--- src/rtl/usbf_dma_pkg.sv ---
// Shared types and limits for the USB function DMA request arbiter.
package usbf_dma_pkg;

  typedef enum logic [1:0] {
    IDLE   = 2'd0,
    BUSY   = 2'd1,
    SETTLE = 2'd2
  } arb_state_e;

  localparam int BURST_MAX_DEF = 16;
  localparam int N_EP_MAX      = 16;

endpackage

--- src/rtl/usbf_rr_pick.sv ---
// Combinational rotate/priority pick over the endpoint request vector.
// USBF_DMA_ARB_FIXED_PRIO_EN: scan from index 0 instead of last_grant+1.
module usbf_rr_pick #(
  parameter int N_EP  = 4,
  parameter int SEL_W = $clog2(N_EP)
) (
  input  logic [N_EP-1:0]  req,
  input  logic [SEL_W-1:0] last_grant,
  input  logic             exclude_en,
  input  logic [SEL_W-1:0] exclude_idx,
  output logic             found,
  output logic [SEL_W-1:0] idx
);

`ifdef USBF_DMA_ARB_FIXED_PRIO_EN
  logic unused_last_grant;
  assign unused_last_grant = ^last_grant;
`endif

  always_comb begin
    int base;
    int j;
    logic [SEL_W-1:0] jj;
    found = 1'b0;
    idx   = '0;
    j     = 0;
    jj    = '0;
`ifdef USBF_DMA_ARB_FIXED_PRIO_EN
    base  = 0;
`else
    base  = int'(last_grant) + 1;
`endif
    // Walk N_EP candidates starting at base, wrapping modulo N_EP.
    for (int k = 0; k < N_EP; k++) begin
      j = base + k;
      if (j >= N_EP) j = j - N_EP;
      jj = SEL_W'(j);
      if (!found && req[jj] && !(exclude_en && (jj == exclude_idx))) begin
        found = 1'b1;
        idx   = jj;
      end
    end
  end

endmodule

--- src/rtl/usbf_dma_arb.sv ---
// Arbitrates endpoint DMA requests onto one master dma_req/dma_ack pair,
// round-robin with bounded bursts (fixed priority with USBF_DMA_ARB_FIXED_PRIO_EN).
module usbf_dma_arb
  import usbf_dma_pkg::*;
#(
  parameter  int N_EP      = 4,
  parameter  int BURST_MAX = BURST_MAX_DEF,
  localparam int SEL_W     = $clog2(N_EP)
) (
  input  logic             clk,
  input  logic             rst,
  input  logic [N_EP-1:0]  ep_dma_req,
  output logic [N_EP-1:0]  ep_dma_ack,
  output logic             dma_req,
  input  logic             dma_ack,
  output logic [SEL_W-1:0] dma_sel,
  output logic             arb_busy
);

  localparam int                CNT_W = $clog2(BURST_MAX + 1);
  localparam logic [CNT_W-1:0]  BM_C  = CNT_W'(BURST_MAX);

  arb_state_e       state_q, state_d;
  logic             dma_req_q, dma_req_d;
  logic [SEL_W-1:0] dma_sel_q, dma_sel_d;
  logic [SEL_W-1:0] last_grant_q, last_grant_d;
  logic [CNT_W-1:0] beat_cnt_q, beat_cnt_d;

  logic [N_EP-1:0]  sel_onehot;
  logic             cur_req, others_req;
  logic             pick_found;
  logic [SEL_W-1:0] pick_idx;

  // In SETTLE the current endpoint is excluded so a forced switch never re-picks it.
  usbf_rr_pick #(.N_EP(N_EP), .SEL_W(SEL_W)) u_pick (
    .req         (ep_dma_req),
    .last_grant  (last_grant_q),
    .exclude_en  (state_q == SETTLE),
    .exclude_idx (dma_sel_q),
    .found       (pick_found),
    .idx         (pick_idx)
  );

  always_comb begin
    sel_onehot = '0;
    for (int i = 0; i < N_EP; i++) sel_onehot[i] = (dma_sel_q == SEL_W'(i));
  end

  assign cur_req    = ep_dma_req[dma_sel_q];
  assign others_req = |(ep_dma_req & ~sel_onehot);

  always_comb begin
    state_d      = state_q;
    dma_req_d    = dma_req_q;
    dma_sel_d    = dma_sel_q;
    last_grant_d = last_grant_q;
    beat_cnt_d   = beat_cnt_q;
    case (state_q)
      IDLE: begin
        if (pick_found) begin
          dma_sel_d    = pick_idx;
          last_grant_d = pick_idx;
          beat_cnt_d   = '0;
          dma_req_d    = 1'b1;
          state_d      = BUSY;
        end
      end
      BUSY: begin
        if (dma_ack) begin
          dma_req_d = 1'b0;
          if (beat_cnt_q != BM_C) beat_cnt_d = beat_cnt_q + CNT_W'(1);
          state_d   = SETTLE;
        end
      end
      SETTLE: begin
        if (cur_req && (beat_cnt_q < BM_C)) begin
          dma_req_d = 1'b1;
          state_d   = BUSY;
        end else if (cur_req && !others_req) begin
          // Burst exhausted but nobody else is waiting: start a fresh burst.
          beat_cnt_d = '0;
          dma_req_d  = 1'b1;
          state_d    = BUSY;
        end else if (pick_found) begin
          dma_sel_d    = pick_idx;
          last_grant_d = pick_idx;
          beat_cnt_d   = '0;
          dma_req_d    = 1'b1;
          state_d      = BUSY;
        end else begin
          state_d = IDLE;
        end
      end
      default: begin
        dma_req_d = 1'b0;
        state_d   = IDLE;
      end
    endcase
  end

  always_ff @(posedge clk or negedge rst) begin
    if (!rst) begin
      state_q      <= IDLE;
      dma_req_q    <= 1'b0;
      dma_sel_q    <= '0;
      last_grant_q <= SEL_W'(N_EP - 1);
      beat_cnt_q   <= '0;
    end else begin
      state_q      <= state_d;
      dma_req_q    <= dma_req_d;
      dma_sel_q    <= dma_sel_d;
      last_grant_q <= last_grant_d;
      beat_cnt_q   <= beat_cnt_d;
    end
  end

  assign ep_dma_ack = ((state_q == BUSY) && dma_ack) ? sel_onehot : '0;
  assign dma_req    = dma_req_q;
  assign dma_sel    = dma_sel_q;
  assign arb_busy   = (state_q != IDLE);

endmodule

--- config.mk ---
export PLATFORM = asap7
export DESIGN_NAME = usbf_dma_arb
export DESIGN_NICKNAME = d
export VERILOG_FILES = /design/src/rtl/usbf_dma_pkg.sv /design/src/rtl/usbf_rr_pick.sv /design/src/rtl/usbf_dma_arb.sv
export SDC_FILE = /design/constraint.sdc
export NUM_CORES = 1
export LEC_CHECK = 0
export CAP_MARGIN = 25
export CORE_ASPECT_RATIO = 0.8
export CORE_UTILIZATION = 40
export CORNER = BC
export DETAILED_ROUTE_END_ITERATION = 7
export DONT_BUFFER_PORTS = 1
export MAX_ROUTING_LAYER = M5
export PLACE_DENSITY = 0.59
export SETUP_SLACK_MARGIN = 20.0
export SYNTH_ARGS = -nofsm -noshare
export SYNTH_HDL_FRONTEND = slang
export SYNTH_SLANG_ARGS = --single-unit
--- constraint.sdc ---
# times in ps, capacitances in fF
create_clock -name clk -period 371 [get_ports clk]
set_input_delay 0 -clock clk [delete_from_list [all_inputs] [get_ports clk]]
set_output_delay 0 -clock clk [all_outputs]
set_load 5 [all_outputs]
==> summary.md <==
| Metric | Value |
|---|---|
| Synth Cell Area | between 15 and 20 um2 |
| Critical path startpoint category | flip-flop |
| Starting density of the core | between 40% and 50% |
| Sequential area share after synthesis | 26.7% |
| # DRC | 0 |
| Area Overhead vs Synth | 10.1% |
| Clk sinks | 12 |
| Final ANT Viol Nets | 0 |
| RSZ-0062 raised after global routing | false |
| Post-DR wirelength/cell | about 1.7 um |
| Final Instance Area | ~19 um2 |
| M3 routed WL | between 150 and 200 um |
| Slew Viols, Final | 0 |
| Status | finished, final reports clean |
| PwrDens | 24,800 nW/um2 |
| Layout Skew | ~1.9 ps |
| Clk Latency, worst-skew pair | ~30 ps |
| I/O pins | 15 |
| WP data required | approximately 390 ps |
| Worst ir drop on vdd | 4.62 mV |
| Reg clk slew, reported paths | approximately 16 ps |
| Highest Clock Rate | about 3.4 GHz |
| Gpl congestion | ~0.54 |
| FP Rows | 21 |
| Drt first pass iters | 3 |
| Slowest CP cell | DFFASRHQNx1 |
| Core Area | between 40 and 50 um2 |
| Die ar. | 72.9 um2 |
| Critical path class | flip-flop to flip-flop |
| Synth area leader | DFFASRHQNx1 |
| Total track usage | approximately 8% |
| Hold Vio Cnt, Final | 0 |
| Fin crit share | between 70 and 80% |
| Final WL | 346 um |
| Post-Route Utilization | between 40 and 50% |
| TNS Setup | 0 ps |
| Fraction of registers with async set/reset | 100% |
| Layout cell share with drive strength beyond 1 | between 20% and 30% |
| Max Buffers Root-to-Sink | 2 |
| DR vias/cell | 6.91 |
| First-pass GRT wire length | ~570 um |
| M2 Wirelength | 140 um |
| Setup ws final | 75.5 ps |
| GRT Residual Overflow | 0 |
| Crit-path leading delay family | simple AND/OR/NAND/NOR gates |
| Setup violations, final | 0 |
| TritonCTS clock tree | built |
| Worst Tran Pin Value | approximately 100 ps |
| Number of global-route vias before repair | 1,230 |
| Post-DP HPWL | ~270 um |
| Worst Setup End Kind | flip-flop |
| Port Buffers | 0 |
| Final net count | 165 |
| Crit path buffers/inverters | 0 |
| Yosys cell types | 34 |
| Mapped Cells | around 140 |
| Slew headroom | 67.2% |
| Fillers | approximately 230 |
| Die Y | between 7 and 8 um |
| Cts bufs inserted | 3 |
| Via Count | roughly 1,400 |
| Max FO, Critical Path | 17 |
| CP dominant cell by count | AND5x1 |
| Pin count of the biggest net entering global routing | 18 |
| Tot Pwr | between 0.0004 and 0.0005 W |
| Synth top area cells | DFFASRHQNx1, OA211x2, OR3x1 |
| Seq cells post-synth | 12 |
| Pre-CTS setup slack | about 80 ps |
| LEAKAGE | just under 10 nW |
| # diodes | 0 |
| CP peak stage delay | about 86 ps |
| Initial DRC Count | 25 |
| Share of the synthesized area in the top cell type | about a quarter |
| Synthesized area per cell | between 0.1 and 0.15 um2 |
| Minimum clock period | approximately 300 ps |
| MaxCap Viol Count | 0 |
| HP Class | input port to flip-flop |
| CTS HTree Levels | 1 |
| Synth top cells by count | INVx1, DFFASRHQNx1, OR3x1 |
| CTS root buffer | BUFx2 |
| Main flop type after synthesis | DFFASRHQNx1 |
| Cell area after placement | 18.1 um2 |
| Synth warn | 1 |
| Top-count cell post-synth | INVx1 |
| Data arrival, critical path | ~310 ps |
| DIE WIDTH | a little over 9 um |
| DR WL M4 | 34 um |
| Post-CTS setup buffer count | 0 |
| Worst-path cell chain | XOR2x2 > AND5x1 > OR4x2 > AND5x1 > OA211x2 > OR2x2 > AO221x2 |
-- state kept, by name, summed over array words and instances (netlist names) --
signal,cells
state_q,2
beat_cnt_q,5
dma_sel,2
dma_req,1
last_grant_q,2
-- placed cells by master (no fill, tap or decap), drive strengths merged, types with 2 or more instances in the layout --
cell type	count
XNOR2	2
DFFASRHQN	12
AND2	6
AND4	4
NAND2	9
INV	18
OAI21	8
NOR2	6
AOI21	3
OR2	4
TIEHI	12
OR4	3
AO221	2
OA21	9
AND3	10
AO21	7
OR3	12
AND5	3
BUF	10
OA211	9
-- through the flow --
stage / hold WS [ps] / instances
4_1_cts: 1.70 / 198
3_5_place_dp: -22.6 / 189
2_1_floorplan: -25.8 / 153
6_report: 1.77 / 198
5_1_grt: 2.48 / 198
3_3_place_gp: -23.0 / 189
-- path summary, 6_finish.rpt --
check                                            start                     endpoint  slack [ps]  cells past startpoint
max                        last_grant_q[1]$_DFFE_PN1P_    beat_cnt_q[3]$_DFFE_PN0P_          76                      7
max reg2reg                last_grant_q[1]$_DFFE_PN1P_    beat_cnt_q[3]$_DFFE_PN0P_          76                      7
min reg2reg                     dma_sel[0]$_DFFE_PN0P_       dma_sel[0]$_DFFE_PN0P_          49                      1
min in group asynchronous                          rst    beat_cnt_q[0]$_DFFE_PN0P_           7                      4
max in group asynchronous                          rst  last_grant_q[0]$_DFFE_PN1P_         338                      4
min                                            dma_ack          dma_req$_DFFE_PN0P_           2                      4
-- layer usage --
metal	share of wire (%)	vias up	GRT usage (%)
M1	-	524	-
M2	40	751	14.0
M3	48	82	12.0
M4	9.8	11	2.67
M5	1.7	0	0.857
M6	0	0	-
M7	0	-	-
-- cell families after synthesis --
family | count (synthesis) | synth area share, %
buffers and inverters | 25 | 9.07
other | 1 | 0.257
xor gates and xnor gates | 3 | 2.91
AOI/OAI and AO/OA | 42 | 28.7
DFF | 12 | 26.7
and+or+nand+nor | 59 | 32.3
-- where the power goes --
group          internal (W)  switching [W]  leakage [nW]
clock             0.0000109      0.0000154         0.130
sequential        0.0000727      0.0000497          1.34
combinational      0.000147       0.000170          8.28
total              0.000231       0.000235          9.76
-- area by class of cell --
type | instances | area, um2 | area share (%)
Multi-Input combinational cell | 104 | 10.9 | 58.1
Tap cell | 42 | 1.22 | 6.53
Timing Repair Buffer | 7 | 0.525 | 2.80
Tie cell | 12 | 0.525 | 2.80
Clock buffer | 3 | 0.219 | 1.17
Sequential cell | 12 | 4.55 | 24.2
Inverter | 18 | 0.816 | 4.35
-- worst reg2reg max path: cells and delay by family, from the launching register on --
kind / cells / stage delay (ps)
DFF: 1 / 86
AOI/OAI and AO/OA: 2 / 47
xor gates and xnor gates: 1 / 43
and+or+nand+nor: 4 / 106
-- what timing repair did --
action                                 4_1_cts  5_1_grt
endpoints found under the hold margin       17        0
hold buffers                                 6        0
resized for setup                            0        0
(Power assumes the default switching activity.)
